**config.mk**
```make
export PLATFORM = ihp-sg13g2
export DESIGN_NAME = serial_subtractor_flat
export DESIGN_NICKNAME = d
export VERILOG_FILES = /design/src/rtl/serial_subtractor_pkg.sv /design/src/rtl/serial_subtractor_if.sv /design/src/rtl/serial_subtractor_full_subtractor.sv /design/src/rtl/serial_subtractor.sv /design/src/flat_wrapper.sv
export SDC_FILE = /design/constraint.sdc
export NUM_CORES = 1
export LEC_CHECK = 0
export BUFFER_PORTS_ARGS = -buffer_cell sg13g2_buf_2
export CAP_MARGIN = 10
export CORE_UTILIZATION = 61
export CTS_BUF_LIST = sg13g2_buf_8
export DETAILED_ROUTE_END_ITERATION = 12
export GPL_TIMING_DRIVEN = 0
export MAX_ROUTING_LAYER = Metal4
export PLACE_DENSITY = 0.95
export SKIP_LAST_GASP = 1
export SLEW_MARGIN = 20
export SYNTH_ARGS = -nofsm -noshare
export SYNTH_HDL_FRONTEND = slang
export SYNTH_HIERARCHICAL = 1
export SYNTH_SLANG_ARGS = --single-unit
```
**constraint.sdc**
```tcl
create_clock -name clk -period 2 [get_ports clk]
set_input_delay 0.5 -clock clk [delete_from_list [all_inputs] [get_ports clk]]
set_output_delay 0.5 -clock clk [all_outputs]
set_load 0.005 [all_outputs]
```
**src/rtl/serial_subtractor_pkg.sv**
```systemverilog
// Shared definitions for the bit-serial arithmetic units.
package serial_arith_pkg;

    typedef enum logic [1:0] {
        IDLE  = 2'd0,
        SHIFT = 2'd1,
        DONE  = 2'd2
    } state_t;

    localparam int unsigned DEFAULT_WIDTH = 8;

    function automatic int unsigned cnt_width(input int unsigned width);
        return $clog2(width);
    endfunction

endpackage

```
**src/rtl/serial_subtractor_if.sv**
```systemverilog
// Start/done handshake and operand/result bus of the serial subtractor.
interface serial_subtractor_if
    import serial_arith_pkg::*;
#(
    parameter int unsigned WIDTH = DEFAULT_WIDTH
);
    logic             start;
    logic [WIDTH-1:0] a;
    logic [WIDTH-1:0] b;
    logic             busy;
    logic             done;
    logic [WIDTH-1:0] diff;
    logic             borrow;
    logic             zero;

    modport master (output start, a, b, input busy, done, diff, borrow, zero);
    modport slave  (input start, a, b, output busy, done, diff, borrow, zero);
endinterface

```
**src/rtl/serial_subtractor_full_subtractor.sv**
```systemverilog
// Single-bit full subtractor cell: d = x - y - bin, with borrow-out.
module full_subtractor (
    input  logic x,
    input  logic y,
    input  logic bin,
    output logic d,
    output logic bout
);
    assign d    = x ^ y ^ bin;
    assign bout = (~x & y) | (~x & bin) | (y & bin);
endmodule

```
**src/rtl/serial_subtractor.sv**
```systemverilog
// Bit-serial unsigned subtractor: a - b computed LSB first, one bit per clock.
module serial_subtractor
    import serial_arith_pkg::*;
#(
    parameter int unsigned WIDTH = DEFAULT_WIDTH
) (
    input  logic                clk,
    input  logic                reset,
    serial_subtractor_if.slave  bus
);
    localparam int unsigned CNT_W = cnt_width(WIDTH);

    state_t           state_q, state_d;
    logic [WIDTH-1:0] op_a_q, op_b_q, res_q, res_next;
    logic [CNT_W-1:0] cnt_q;
    logic             borrow_ff;
    logic             load, shift, last;
    logic             d, bout;
    logic [WIDTH-1:0] diff_q;
    logic             borrow_q, zero_q, busy_q, done_q;

    full_subtractor u_fs (
        .x    (op_a_q[0]),
        .y    (op_b_q[0]),
        .bin  (borrow_ff),
        .d    (d),
        .bout (bout)
    );

    assign res_next = {d, res_q[WIDTH-1:1]};

    always_ff @(posedge clk) begin
        if (reset) state_q <= IDLE;
        else       state_q <= state_d;
    end

    always_comb begin
        state_d = state_q;
        load    = 1'b0;
        shift   = 1'b0;
        last    = 1'b0;
        unique case (state_q)
            IDLE: begin
                if (bus.start) begin
                    load    = 1'b1;
                    state_d = SHIFT;
                end
            end
            SHIFT: begin
                shift = 1'b1;
                if (cnt_q == CNT_W'(WIDTH - 1)) begin
                    last    = 1'b1;
                    state_d = DONE;
                end
            end
            DONE:    state_d = IDLE;
            default: state_d = IDLE;
        endcase
    end

    // Result registers are loaded from the final cell output on the last shift
    // edge, so they are already valid during the cycle done is high.
    always_ff @(posedge clk) begin
        if (reset) begin
            op_a_q    <= '0;
            op_b_q    <= '0;
            res_q     <= '0;
            cnt_q     <= '0;
            borrow_ff <= 1'b0;
            diff_q    <= '0;
            borrow_q  <= 1'b0;
            zero_q    <= 1'b0;
            busy_q    <= 1'b0;
            done_q    <= 1'b0;
        end else begin
            if (load) begin
                op_a_q    <= bus.a;
                op_b_q    <= bus.b;
                res_q     <= '0;
                cnt_q     <= '0;
                borrow_ff <= 1'b0;
            end
            if (shift) begin
                op_a_q    <= op_a_q >> 1;
                op_b_q    <= op_b_q >> 1;
                res_q     <= res_next;
                borrow_ff <= bout;
                cnt_q     <= cnt_q + 1'b1;
            end
            if (last) begin
                diff_q   <= res_next;
                borrow_q <= bout;
                zero_q   <= (res_next == '0);
            end
            busy_q <= (state_d == SHIFT);
            done_q <= (state_d == DONE);
        end
    end

    assign bus.busy   = busy_q;
    assign bus.done   = done_q;
    assign bus.diff   = diff_q;
    assign bus.borrow = borrow_q;
    assign bus.zero   = zero_q;

endmodule

```
**src/flat_wrapper.sv**
```systemverilog
// flat-port wrapper written by rule: the top's interface ports become plain ports
module serial_subtractor_flat import serial_arith_pkg::*;
#(
    parameter int unsigned WIDTH = DEFAULT_WIDTH
)
  (clk, reset, bus_start, bus_a, bus_b, bus_busy, bus_done, bus_diff, bus_borrow, bus_zero);
  serial_subtractor_if #(.WIDTH(WIDTH)) bus_i ();
  input  logic clk;
  input  logic reset;
  input wire logic [$bits(bus_i.start)-1:0] bus_start;
  input wire logic [$bits(bus_i.a)-1:0] bus_a;
  input wire logic [$bits(bus_i.b)-1:0] bus_b;
  output wire logic [$bits(bus_i.busy)-1:0] bus_busy;
  output wire logic [$bits(bus_i.done)-1:0] bus_done;
  output wire logic [$bits(bus_i.diff)-1:0] bus_diff;
  output wire logic [$bits(bus_i.borrow)-1:0] bus_borrow;
  output wire logic [$bits(bus_i.zero)-1:0] bus_zero;
  assign bus_i.start = bus_start;
  assign bus_i.a = bus_a;
  assign bus_i.b = bus_b;
  assign bus_busy = bus_i.busy;
  assign bus_done = bus_i.done;
  assign bus_diff = bus_i.diff;
  assign bus_borrow = bus_i.borrow;
  assign bus_zero = bus_i.zero;
  serial_subtractor #(.WIDTH(WIDTH)) u_core (.clk(clk), .reset(reset), .bus(bus_i));
endmodule
```
### Word-level counts from Yosys, hierarchy flattened

Cells that the tools add are included.

| storage, ports and cells | value |
|---|---|
| bits in registers | 42 |
| output and inout bits | 12 |
| logic and storage cells | 48 |

| cells by class | value |
|---|---|
| add/sub/neg operators | 1 |
| eq/ne operators | 4 |
| muxes and demuxes | 18 |
| bitwise gates (word level) | 8 |
| reductions and logical operators | 4 |

Operators by type and width:

| kind | count |
|---|---|
| 2-to-1 mux 7 bit | 4 |
| 2-to-1 mux 8 bit | 2 |
| logical NOT 8 bit | 1 |
| 2-to-1 mux 1 bit | 7 |
| 2-to-1 mux 3 bit | 2 |
| == test 2 x 1 -> 1 bit (second input constant) | 2 |
| 2-to-1 mux 2 bit | 2 |
| case mux 2 bit (2 select lines) | 1 |
| adder 3 x 1 -> 3 bit (second input constant) | 1 |
| bitwise AND 1 bit | 3 |
| == test 3 bit (second input constant) | 1 |
| == test 2 bit (second input constant) | 1 |
| logical NOT 2 bit | 1 |
| OR 1 bit | 2 |
| nonzero test 2 bit | 1 |
| OR reduction 2 bit | 1 |
| bitwise XOR 1 bit | 2 |
| inverter 1 bit | 1 |

### Longest topological paths before layout

Gate-level depths: netlist of the first run.

| logic depth | value |
|---|---|
| depth in word-level cells | 5 |
| gate-level depth with buffers | 6 |
| gate-level depth less buffers | 5 |

### By module

The synthesis of the first run kept the hierarchy.

Modules (own cells, without submodules):

| module | times used | cells an instance | area each (sq um) |
|---|---|---|---|
| serial_subtractor | 1 | 187 | 3,238.3 |
| full_subtractor | 1 | 5 | 59.9 |

### Least setup slack after synthesis of the first run

OpenSTA, ideal clock, no wires.

| timing | value |
|---|---|
| path type | in2reg |
| start | in bus_start |
| end | reg u_core.op_a_q[4] |
| library setup time | 0.138 ns |
| arrival time | 0.945 ns |
| setup slack | 0.917 ns |
| stages | 5 |
| path buffers | 2 |
| cell sequence | o21ai_1 -> buf_2 -> buf_2 -> a21oi_1 -> a221oi_1 |

| between the ends | value |
|---|---|
| cells in the longest elaborated chain, start to end | 3 |

Ends and longest elaborated chain:

| what | line | source |
|---|---|---|
| start, declared | flat_wrapper.sv:10 | `input wire logic [$bits(bus_i.start)-1:0] bus_start;` |
| 2-to-1 mux 1 bit | serial_subtractor.sv:44 | `if (bus.start) begin` |
| 2-to-1 mux 1 bit | serial_subtractor.sv:42 | `unique case (state_q)` |
| nonzero test 2 bit (no line) | -- |  |
| end signal, assigned | serial_subtractor.sv:77 | `op_a_q <= bus.a;` |
| end signal, assigned | serial_subtractor.sv:84 | `op_a_q <= op_a_q >> 1;` |
| end, declared | serial_subtractor.sv:14 | `logic [WIDTH-1:0] op_a_q, op_b_q, res_q, res_next;` |

No other way between the ends.
A chain may end at the register's enable or synchronous reset.

### Final worst setup path of the first run

Ends and elaborated chain as after synthesis.

==> key figures, run 1 <==
Power
  – Pwr/cell area: 419 mW/mm²
  – Comb pwr share: 6.3%
  – Internal: 1.47 mW
  – Clock share of power: a little under a third
  – Max IR drop VDD: between 6000 and 7000 µV
  – Flop pwr share: 63.6%
  – Psw: roughly 0.27 mW
  – Switch share: 15.7%
  – Leakage power: ~92 nW

STA
  – Layout Skew: 1.67 ps
  – Period utilization: between 60% and 70%
  – Worst-Margin Slew: 188 ps
  – Worst slew margin: 92.5%
  – RSZ-0062 raised after global routing: false
  – Pins over their fanout limit: 0
  – Hold Slack: 297 ps
  – Max Slew Vio Count: 0
  – Setup TNS: 0 ps
  – Post-layout minimum cycle time: 1270 ps
  – FMAX: 0.789 GHz
  – Final Setup Violations: 0
  – Final hold violation count: 0

Global routing
  – Global-route usage over all layers: about 11%
  – Grt Metal2 use: 20.4%
  – GR Util Metal4: 0%
  – Busiest layer in global routing: Metal2
  – Vias in the first global route: 1646
  – Largest net degree at the start of global routing: 9
  – Total grt overflow: 0
  – First-pass GRT wire length: 10.1 mm
  – Initial antenna violation count: 0
  – GR Util Metal3: 11.6%

Clock tree
  – Clock buffer depth: 2
  – Post-CTS Hold Buffers: 0
  – Clk root buf: buf_8
  – Total CTS buffers: 9
  – Setup bufs post-CTS: 0
  – CTS sink count: 39
  – Clock Latency Late Sink: around 170 ps
  – CTS tree: built
  – Post_cts resized: 0
  – H-tree level count: 3
  – Clock slew at reported path FFs: 30 ps

Floorplanning
  – Die area: 0.0118 mm²
  – Die Ht: 109 µm
  – Core box area: 0.00524 mm²
  – Top Ports: 31
  – Die Width: 109 µm
  – Tap Count: 0
  – Initial Utilization: 63.0%
  – # rows: 19

Final layout
  – Final #Nets: 303
  – Antenna fix cells: 0
  – Util after Layout: 79.4%
  – Proportion of layout cells with a drive suffix above 1: 17.7%
  – Filler Cell Count: 220
  – Area grow syn2layout: 26.1%

Setup path
  – Worst Setup Start Kind: primary input
  – Worst Setup SP: bus_start
  – Worst r2r src: u_core/bus.busy$_SDFF_PP0_
  – Critical path arrival: 1290 ps
  – Setup CP Type: in2reg
  – Worst EP required: 2020 ps
  – Worst-path maximum fanout: 8
  – Worst Setup End Kind: flop

Synthesis
  – Area contributors post-synth: dfrbpq_1 58%, a21oi_1 6.9%, nand2_1 6.8%, a221oi_1 5.7%, nor2_1 3.7%
  – Post-synthesis compound-gate area fraction: 17.4%
  – Syn. warnings: 5
  – Main flop type after synthesis: dfrbpq_1
  – Area leader, netlist: dfrbpq_1
  – Main combinational cell family by area after synthesis: compound AO/OA/AOI/OAI gates
  – Avg Synthesized Cell Area: 17.2 µm²
  – Yosys reg bits: 39
  – Post-synthesis cell count: 192
  – Most frequent cell after synthesis: dfrbpq_1
  – Sequential share of the synthesized area: 57.9%
  – Synth top area share: 57.9%
  – Mux contribution to synthesized area: between 1 and 1.5%
  – Simple-gate share of the synthesized area: between 15 and 20%
  – Post-synth top cells: 39 x dfrbpq_1, 31 x nand2_1, 25 x a21oi_1
  – XOR/XNOR Fraction of Synth Area: 0.880%
  – Cell Area, Synth: between 0.003 and 0.004 mm²
  – Distinct cells, synth: 24

Placed design
  – RePlAce Congestion: about 0.58
  – PortBufs: 30
  – Final HPWL DP: ~4.8 mm

Drt
  – Total wire length: 6.21 mm
  – Final ANT Viol Nets: 0
  – Vias/cell: 5.62
  – Iter 0 DRT Violations: 97
  – Wirelength per Cell: 22.0 µm
  – Vias: 1590
  – Drt pass-1 iters: 4
  – DRC errors left: 0

Min path
  – Hold Crit Class: reg2reg
  – Hold wc startpoint: u_core/bus.diff[3]$_SDFFE_PP0P_

Outcome
  – Status: completed

Flow run
  – MaxCap Viol Count: 0
[registers in the layout, summed over array words and instances (netlist names)]
name	count
u_core/res_q	7
u_core/borrow_ff	1
u_core/bus.busy	1
u_core/op_a_q	8
u_core/bus.borrow	1
u_core/bus.done	1
u_core/bus.diff	8
u_core/bus.zero	1
u_core/op_b_q	8
u_core/cnt_q	3
[routing by layer]
metal	wire (µm)	vias to the layer above
Metal4	349	0
Metal1	-	834
Metal3	2620	51
Metal5	0	-
Metal2	3240	705
[final timing paths]
check / slack [ps] / to / cells past startpoint
worst max register to register: 770 / u_core/bus.diff[7]$_SDFFE_PP0P_ / 6
worst min-delay path: 300 / u_core/bus.diff[3]$_SDFFE_PP0P_ / 2
worst min register to register: 300 / u_core/bus.diff[3]$_SDFFE_PP0P_ / 2
worst max-delay path: 730 / u_core/op_a_q[4]$_SDFFE_PP0P_ / 7
[per-stage QoR]
step | worst slack [ps] | power (mW) | instance area (µm²) | cells
3_5_place_dp | 576 | 1.22 | 3940 | 273
2_1_floorplan | 917 | 1.18 | 3570 | 230
5_1_grt | 673 | 1.79 | 4160 | 283
6_report | 733 | 1.74 | 4160 | 283
3_3_place_gp | 766 | 1.21 | 3850 | 260
4_1_cts | 742 | 1.74 | 4160 | 283
[cell type report]
| type | instances | area [µm²] | share of cell area, % |
|---|---|---|---|
| inverters | 17 | 92.5 | 2.23 |
| tie cells | 39 | 283 | 6.81 |
| flip-flops and latches | 39 | 1910 | 45.9 |
| clock buffers | 9 | 212 | 5.10 |
| plain buffers | 14 | 136 | 3.27 |
| multi-input cells | 121 | 1150 | 27.7 |
| repair buffers | 43 | 367 | 8.81 |
| clock inverters | 1 | 5.44 | 0.131 |
[power by group through the flow]
stage | logic, mW | registers, mW | clock network, mW
finish | 0.109 | 1.11 | 0.525
global route | 0.123 | 1.11 | 0.561
CTS | 0.107 | 1.11 | 0.530
detailed placement | 0.106 | 1.12 | 0
global placement | 0.0950 | 1.11 | 0
floorplan | 0.0683 | 1.11 | 0
[worst max-delay path: stages]
cell and delay [ps]:
buf_2 60, o21ai_1 80, buf_2 130, buf_2 100
buf_1 180, a21oi_1 80, a221oi_1 150
[kinds of logic after synthesis]
kind of cell / after synthesis
compound gates: 53
other cells: 1
xor+xnor: 2
mux: 2
flops: 39
buf+inv: 31
simple gates: 64
[placed cells by master (no fill, tap or decap)]
master    netlist  layout
a22oi_1        11      11
inv_1          17      18
a21oi_1        25      25
nor2_1         17      17
a221oi_1       13      13
nand4_1         3       3
dfrbpq_1       39      39
tiehi           1      39
buf_1           6      19
nor4_1          1       1
nand2b_2        1       1
nor3_1          4       4
nand2b_1        3       3
nor2b_2         1       1
buf_2           6      36
nor2_2          1       1
mux2_1          2       2
buf_4           1       1
buf_8           1      10
nand2_1        31      31
nor2b_1         2       2
o21ai_1         3       3
a21o_1          1       1
xnor2_1         2       2
Power figures use the tool's default switching activity.
==> run 2, diff against run 1 <==
- CORE_UTILIZATION: 61 -> 57
- PLACE_DENSITY: 0.95 -> 0.92
- clock period: 2 -> 1.3 ns (I/O delays scaled with it)
==> run 2 against run 1 <==
Wire length fell by 5.0%. Global-route usage fell by 0.81 points. Die area rose by 4.7%. Final area did not move. Power rose by 54%. Flip-flop and latch count did not move. Register-to-register slack got worse by 660 ps. Largest power group unchanged. Highest routed layer unchanged.
==> key figures, run 2 (same netlist as run 1, synthesis figures left out) <==
Outcome
  – Status: completed

Setup path
  – R2R Setup Slk: 110 ps (-660 ps)
  – Worst EP required: 1330 ps (-690 ps)
  – Worst Setup Start Kind: flop
  – Worst reg2reg path endpoint: u_core/cnt_q[2]$_SDFFE_PP0P_
  – Worst r2r src: u_core/bus.done$_SDFF_PP0_
  – Worst Setup End Kind: flop
  – R2r worst-path depth: 7 (+1)
  – Worst path slowest cell: dfrbpq_1
  – Worst path cell trace: inv_1 -> o21ai_1 -> buf_2 -> buf_2 -> buf_1 -> o21ai_1 -> a21oi_1
  – Critical path arrival: 1220 ps (-70 ps)
  – Setup CP Type: reg2reg
  – Worst-path maximum fanout: 8 (unchanged)
  – Max incr delay on CP: 270 ps (+90 ps)

Global routing
  – Total grt overflow: 0 (unchanged)
  – First-pass GRT wire length: 9.72 mm (-4.0%)
  – Global-route usage over all layers: 9.94% (-0.81 points)
  – Vias in the first global route: 1621 (-1.5%)
  – Largest net degree at the start of global routing: 9 (unchanged)
  – Initial antenna violation count: 0 (unchanged)

Final layout
  – Commonest cells after routing, fill and taps aside: 39 x dfrbpq_1, 39 x tiehi, 36 x buf_2
  – Area grow syn2layout: 26.1% (unchanged)
  – Proportion of layout cells with a drive suffix above 1: 17.7% (unchanged)
  – Fin area: 0.00416 mm² (unchanged)
  – Filler Cell Count: 233 (+5.9%)
  – Antenna fix cells: 0 (unchanged)
  – Final #Nets: 303 (unchanged)

Floorplanning
  – Die Width: 111 µm (+2.3%)
  – Initial Utilization: 60.9% (-2.0 points)
  – Core box area: 0.00541 mm² (+3.3%)
  – # rows: 19 (unchanged)
  – Die Ht: 111 µm (+2.3%)
  – Top Ports: 31 (unchanged)
  – Tap Count: 0 (unchanged)
  – Die area: 0.0123 mm² (+4.7%)

Clock tree
  – CTS sink count: 39 (unchanged)
  – Clock slew at reported path FFs: 30 ps (about the same)
  – Clk root buf: buf_8
  – Post-CTS Hold Buffers: 0 (unchanged)
  – Post_cts resized: 0 (unchanged)
  – CTS tree: built
  – Clock Latency Late Sink: 170 ps (about the same)
  – Total CTS buffers: 9 (unchanged)
  – Setup bufs post-CTS: 0 (unchanged)
  – H-tree level count: 3 (unchanged)
  – Clock buffer depth: 2 (unchanged)

Placed design
  – Dpl ws: 86.6 ps (-489 ps)
  – RePlAce Congestion: 0.578 (about the same)
  – PortBufs: 30 (unchanged)
  – Cell Area, Placed: 0.00394 mm² (unchanged)
  – Final HPWL DP: 4.57 mm (-5.2%)

Power
  – Pwr/cell area: 643 mW/mm² (+54%)
  – Leakage power: 103 nW (+12%)
  – Max IR drop VDD: 5630 µV (-15%)
  – PnR Total Power: 2.68 mW (+54%)

Min path
  – Hold Crit Depth: 2 (unchanged)
  – Min-Delay Endpoint: u_core/bus.diff[6]$_SDFFE_PP0P_
  – Hold wc startpoint: u_core/bus.diff[6]$_SDFFE_PP0P_
  – Hold Crit Class: reg2reg

Drt
  – Total wire length: 5.90 mm (-5.0%)
  – Final ANT Viol Nets: 0 (unchanged)
  – Iter 0 DRT Violations: 97 (unchanged)
  – Drt pass-1 iters: 4 (unchanged)
  – Vias/cell: 5.57 (-0.94%)
  – DRC errors left: 0 (unchanged)
  – Wirelength per Cell: 20.9 µm (-5.0%)
  – Vias: 1575 (-0.94%)

STA
  – Post-layout minimum cycle time: roughly 1200 ps
  – Final worst slack: 115 ps (-618 ps)
  – Layout Skew: 1.92 ps (+0.247 ps)
  – Setup TNS: 0 ps (unchanged)
  – Period utilization: 91.2%
  – Final Setup Violations: 0 (unchanged)
  – FMAX: 0.844 GHz
  – Hold Slack: 293 ps (-4.86 ps)
  – Worst slew margin: 92.4% (about the same)
  – Worst-Margin Slew: 189 ps (+1.36 ps)
  – Pins over their fanout limit: 0 (unchanged)
  – Max Slew Vio Count: 0 (unchanged)
  – RSZ-0062 raised after global routing: false
  – Final hold violation count: 0 (unchanged)

Flow run
  – MaxCap Viol Count: 0 (unchanged)
[run 2: cell counts in the layout (fill, tap and decap cells not counted)]
No cell type changed its count.
[run 2: metrics by stage]
| stage | util, % | std cells |
|---|---|---|
| after floorplan | - | 230 |
| after global placement | 71.1 | 260 |
| after detailed placement | 72.8 | 273 |
| after CTS | 76.8 | 283 |
| after global routing | 76.8 | 283 |
| final | 76.8 | 283 |
[run 2: critical path: cells and delay by family, from the launching register on]
| kind | cells | cell delay [ps] |
|---|---|---|
| buf+inv | 4 | 500 |
| compound gates | 3 | 280 |
| flops | 1 | 270 |
[run 2: report_power, final]
| group | internal (mW) | switching [mW] |
|---|---|---|
| sequential | 1.68 | 0.0213 |
| clock | 0.509 | 0.299 |
| combinational | 0.0668 | 0.0984 |
| total | 2.26 | 0.419 |
[run 2: routing by layer]
metal | track usage, % | wire length (µm) | vias up
Metal5 | - | 0 | -
Metal1 | - | - | 835
Metal2 | 18.4 | 3190 | 698
Metal3 | 11.1 | 2560 | 42
Metal4 | 0 | 159 | 0
[run 2: worst max-delay path by stage]
stage,start,end,cells past startpoint
after floorplan,bus_start,u_core/op_a_q[4]$_SDFFE_PP0P_,5
after global placement,bus_start,u_core/op_b_q[4]$_SDFFE_PP0P_,6
after detailed placement,bus_start,u_core/op_a_q[4]$_SDFFE_PP0P_,7
after CTS,u_core/bus.done$_SDFF_PP0_,u_core/op_a_q[4]$_SDFFE_PP0P_,7
after global routing,u_core/bus.busy$_SDFF_PP0_,u_core/bus.zero$_SDFFE_PP0P_,6
final,u_core/bus.done$_SDFF_PP0_,u_core/cnt_q[2]$_SDFFE_PP0P_,7
[run 2: area by class of cell]
class | count | area (µm²) | share of cell area [%]
plain buffers | 14 | 136 | 3.27
clock buffers | 9 | 212 | 5.10
clock inverters | 1 | 5.44 | 0.131
inverters | 17 | 92.5 | 2.23
multi-input cells | 121 | 1150 | 27.7
flip-flops and latches | 39 | 1910 | 45.9
tie cells | 39 | 283 | 6.81
repair buffers | 43 | 367 | 8.81
==> run 3, diff against run 2 <==
- CORE_UTILIZATION: 57 -> 51
- PLACE_DENSITY: 0.92 -> 0.87
- clock period: 1.3 -> 1.05 ns (I/O delays scaled with it)
==> run 3 against run 2 <==
Flip-flop and latch count unchanged. Hold slack worse by 19 ps. The flow now finishes with violations (setup timing). Wire length up 26%. Maximum frequency up 11%. Combinational power up 48%. Largest cell class unchanged. Register-to-register slack worse by 130 ps. Die area up 8.0%.
==> key figures, run 3 (same netlist as run 1, synthesis figures left out) <==
Outcome
  – Status: finished with violations
  – Failing checks: setup timing

STA
  – Post-layout minimum cycle time: 1070 ps (-116 ps)
  – Setup TNS: -124 ps (-124 ps)
  – Worst slew margin: 92.1% (-0.32 points)
  – Period utilization: 102% (+11 points)
  – Pins over their fanout limit: 0 (unchanged)
  – Final worst slack: -19.6 ps (-134 ps)
  – Max Slew Vio Count: 0 (unchanged)
  – Final Setup Violations: 10 (+10)
  – Final hold violation count: 0 (unchanged)
  – Layout Skew: 4.51 ps (+2.59 ps)
  – FMAX: 0.935 GHz (+11%)
  – RSZ-0062 raised after global routing: true
  – Worst-Margin Slew: 197 ps (+7.92 ps)

Drt
  – Vias/cell: 5.93 (+6.5%)
  – Wirelength per Cell: 24.7 µm (+19%)
  – Drt pass-1 iters: 4 (unchanged)
  – DR WL Metal4: 811 µm (+410%)
  – Metal3 WL: 2.97 mm (+16%)
  – Total wire length: 7.44 mm (+26%)
  – Final ANT Viol Nets: 0 (unchanged)
  – DRC errors left: 0 (unchanged)
  – Vias: 1784 (+13%)
  – Iter 0 DRT Violations: 158 (+63%)
  – Metal2 WL: 3.66 mm (+15%)

Floorplanning
  – Core box area: 0.00606 mm² (+12%)
  – # rows: 20 (+1)
  – Top Ports: 31 (unchanged)
  – Tap Count: 0 (unchanged)
  – Die Width: 115 µm (+3.9%)
  – Die Ht: 115 µm (+3.9%)
  – Initial Utilization: 54.4% (-6.5 points)
  – Die area: 0.0133 mm² (+8.0%)

Clock tree
  – Clk root buf: buf_8
  – Clock slew at reported path FFs: 30 ps (about the same)
  – CTS sink count: 39 (unchanged)
  – H-tree level count: 3 (unchanged)
  – CTS tree: built
  – Clock buffer depth: 2 (unchanged)
  – Clock Latency Late Sink: 170 ps (about the same)
  – Total CTS buffers: 9 (unchanged)

Global routing
  – Vias in the first global route: 1673 (+3.2%)
  – Initial antenna violation count: 0 (unchanged)
  – Largest net degree at the start of global routing: 9 (unchanged)
  – Global-route usage over all layers: 9.72% (-0.22 points)
  – Total grt overflow: 0 (unchanged)
  – First-pass GRT wire length: 10.4 mm (+7.0%)

Final layout
  – Fin area: 0.00450 mm² (+8.2%)
  – Filler Cell Count: 260 (+12%)
  – Commonest cells after routing, fill and taps aside: 41 x buf_2, 39 x tiehi, 34 x dfrbpq_1
  – Area grow syn2layout: 36.4%
  – Reg area: 0.00192 mm² (+0.48%)
  – Most common cell after layout, fill and taps aside: buf_2
  – Proportion of layout cells with a drive suffix above 1: 27.2% (+9.6 points)
  – Multi-input logic area: 0.00121 mm² (+5.0%)
  – Final #Nets: 321 (+5.9%)
  – Antenna fix cells: 0 (unchanged)

Power
  – Pwr/cell area: 750 mW/mm² (+17%)
  – Psw: 0.559 mW (+34%)
  – Clock share of power: 30.2% (about the same)
  – Leakage power: 130 nW (+26%)
  – Comb pwr share: 7.2% (+1.0 points)
  – Internal: 2.82 mW (+25%)
  – PnR Total Power: 3.38 mW (+26%)
  – Flop pwr share: 62.5% (-1.1 points)
  – Switch share: 16.6% (+0.91 points)
  – Max IR drop VDD: 4820 µV (-14%)

Placed design
  – Final HPWL DP: 4.84 mm (+5.9%)
  – Cell Area, Placed: 0.00394 mm² (unchanged)
  – PortBufs: 30 (unchanged)
  – Dpl ws: -113 ps (-200 ps)
  – RePlAce Congestion: 0.577 (-0.16%)

Setup path
  – Setup CP Type: reg2reg
  – Worst-path maximum fanout: 5 (-3)
  – Critical path arrival: 1120 ps (-100 ps)
  – Worst Setup Start Kind: flop
  – Worst EP required: 1100 ps (-230 ps)
  – Worst Setup End Kind: flop

Flow run
  – MaxCap Viol Count: 0 (unchanged)

Min path
  – Hold Crit Class: in2reg
## run 3: per-stage QoR
stage / hold slack, ps / utilization (%) / std cells
6_report: 273 / 74.2 / 301
5_1_grt: 264 / 74.2 / 301
4_1_cts: 266 / 70.0 / 292
3_5_place_dp: 287 / 65.0 / 273
3_3_place_gp: 289 / 63.5 / 260
2_1_floorplan: 278 / - / 230
## run 3: critical path, cell delays in order, from the launching register on
cell and delay [ps]:
dfrbpq_2 210, nand4_1 170, buf_1 120, buf_1 70
nand2b_1 110, buf_8 100, buf_4 70, nand2_1 40
a21oi_1 50
## run 3: final cells by class
| cell class | count | area share [%] |
|---|---|---|
| flip-flops and latches | 39 | 42.7 |
| plain buffers | 14 | 3.63 |
| tie cells | 39 | 6.29 |
| multi-input cells | 121 | 26.9 |
| clock buffers | 9 | 4.72 |
| clock inverters | 1 | 0.121 |
| inverters | 17 | 2.06 |
| repair buffers | 61 | 13.6 |
## run 3: worst paths after layout
| kind | startpoint | end | slack [ps] | cells past startpoint |
|---|---|---|---|---|
| setup / recovery | u_core/bus.busy$_SDFF_PP0_ | u_core/bus.diff[4]$_SDFFE_PP0P_ | -20 | 8 |
| hold / removal | bus_b[7] | u_core/op_b_q[7]$_SDFFE_PP0P_ | 270 | 3 |
| setup reg to reg | u_core/bus.busy$_SDFF_PP0_ | u_core/bus.diff[4]$_SDFFE_PP0P_ | -20 | 8 |
| hold reg to reg | u_core/bus.diff[5]$_SDFFE_PP0P_ | u_core/bus.diff[5]$_SDFFE_PP0P_ | 290 | 2 |
## run 3: power by group through the flow
stage	registers (mW)	logic, mW	clock network [mW]
floorplan	2.12	0.130	0
global placement	2.12	0.182	0
detailed placement	2.13	0.204	0
CTS	2.11	0.210	1.02
global route	2.11	0.268	1.09
finish	2.11	0.244	1.02
## run 3: repair_timing
action | in CTS | in global routing
setup buffers | 9 | 12
hold buffers | 0 | 0
pin swaps | 1 | 11
endpoints found under the setup margin | 29 | 30
gates resized for setup | 11 | 33
## run 3: layer usage
layer	vias to the layer above	share of wire [%]	GRT usage, %
Metal1	871	-	-
Metal2	794	49	18.3
Metal3	119	40	10.4
Metal4	0	11	0.210
Metal5	-	0	-
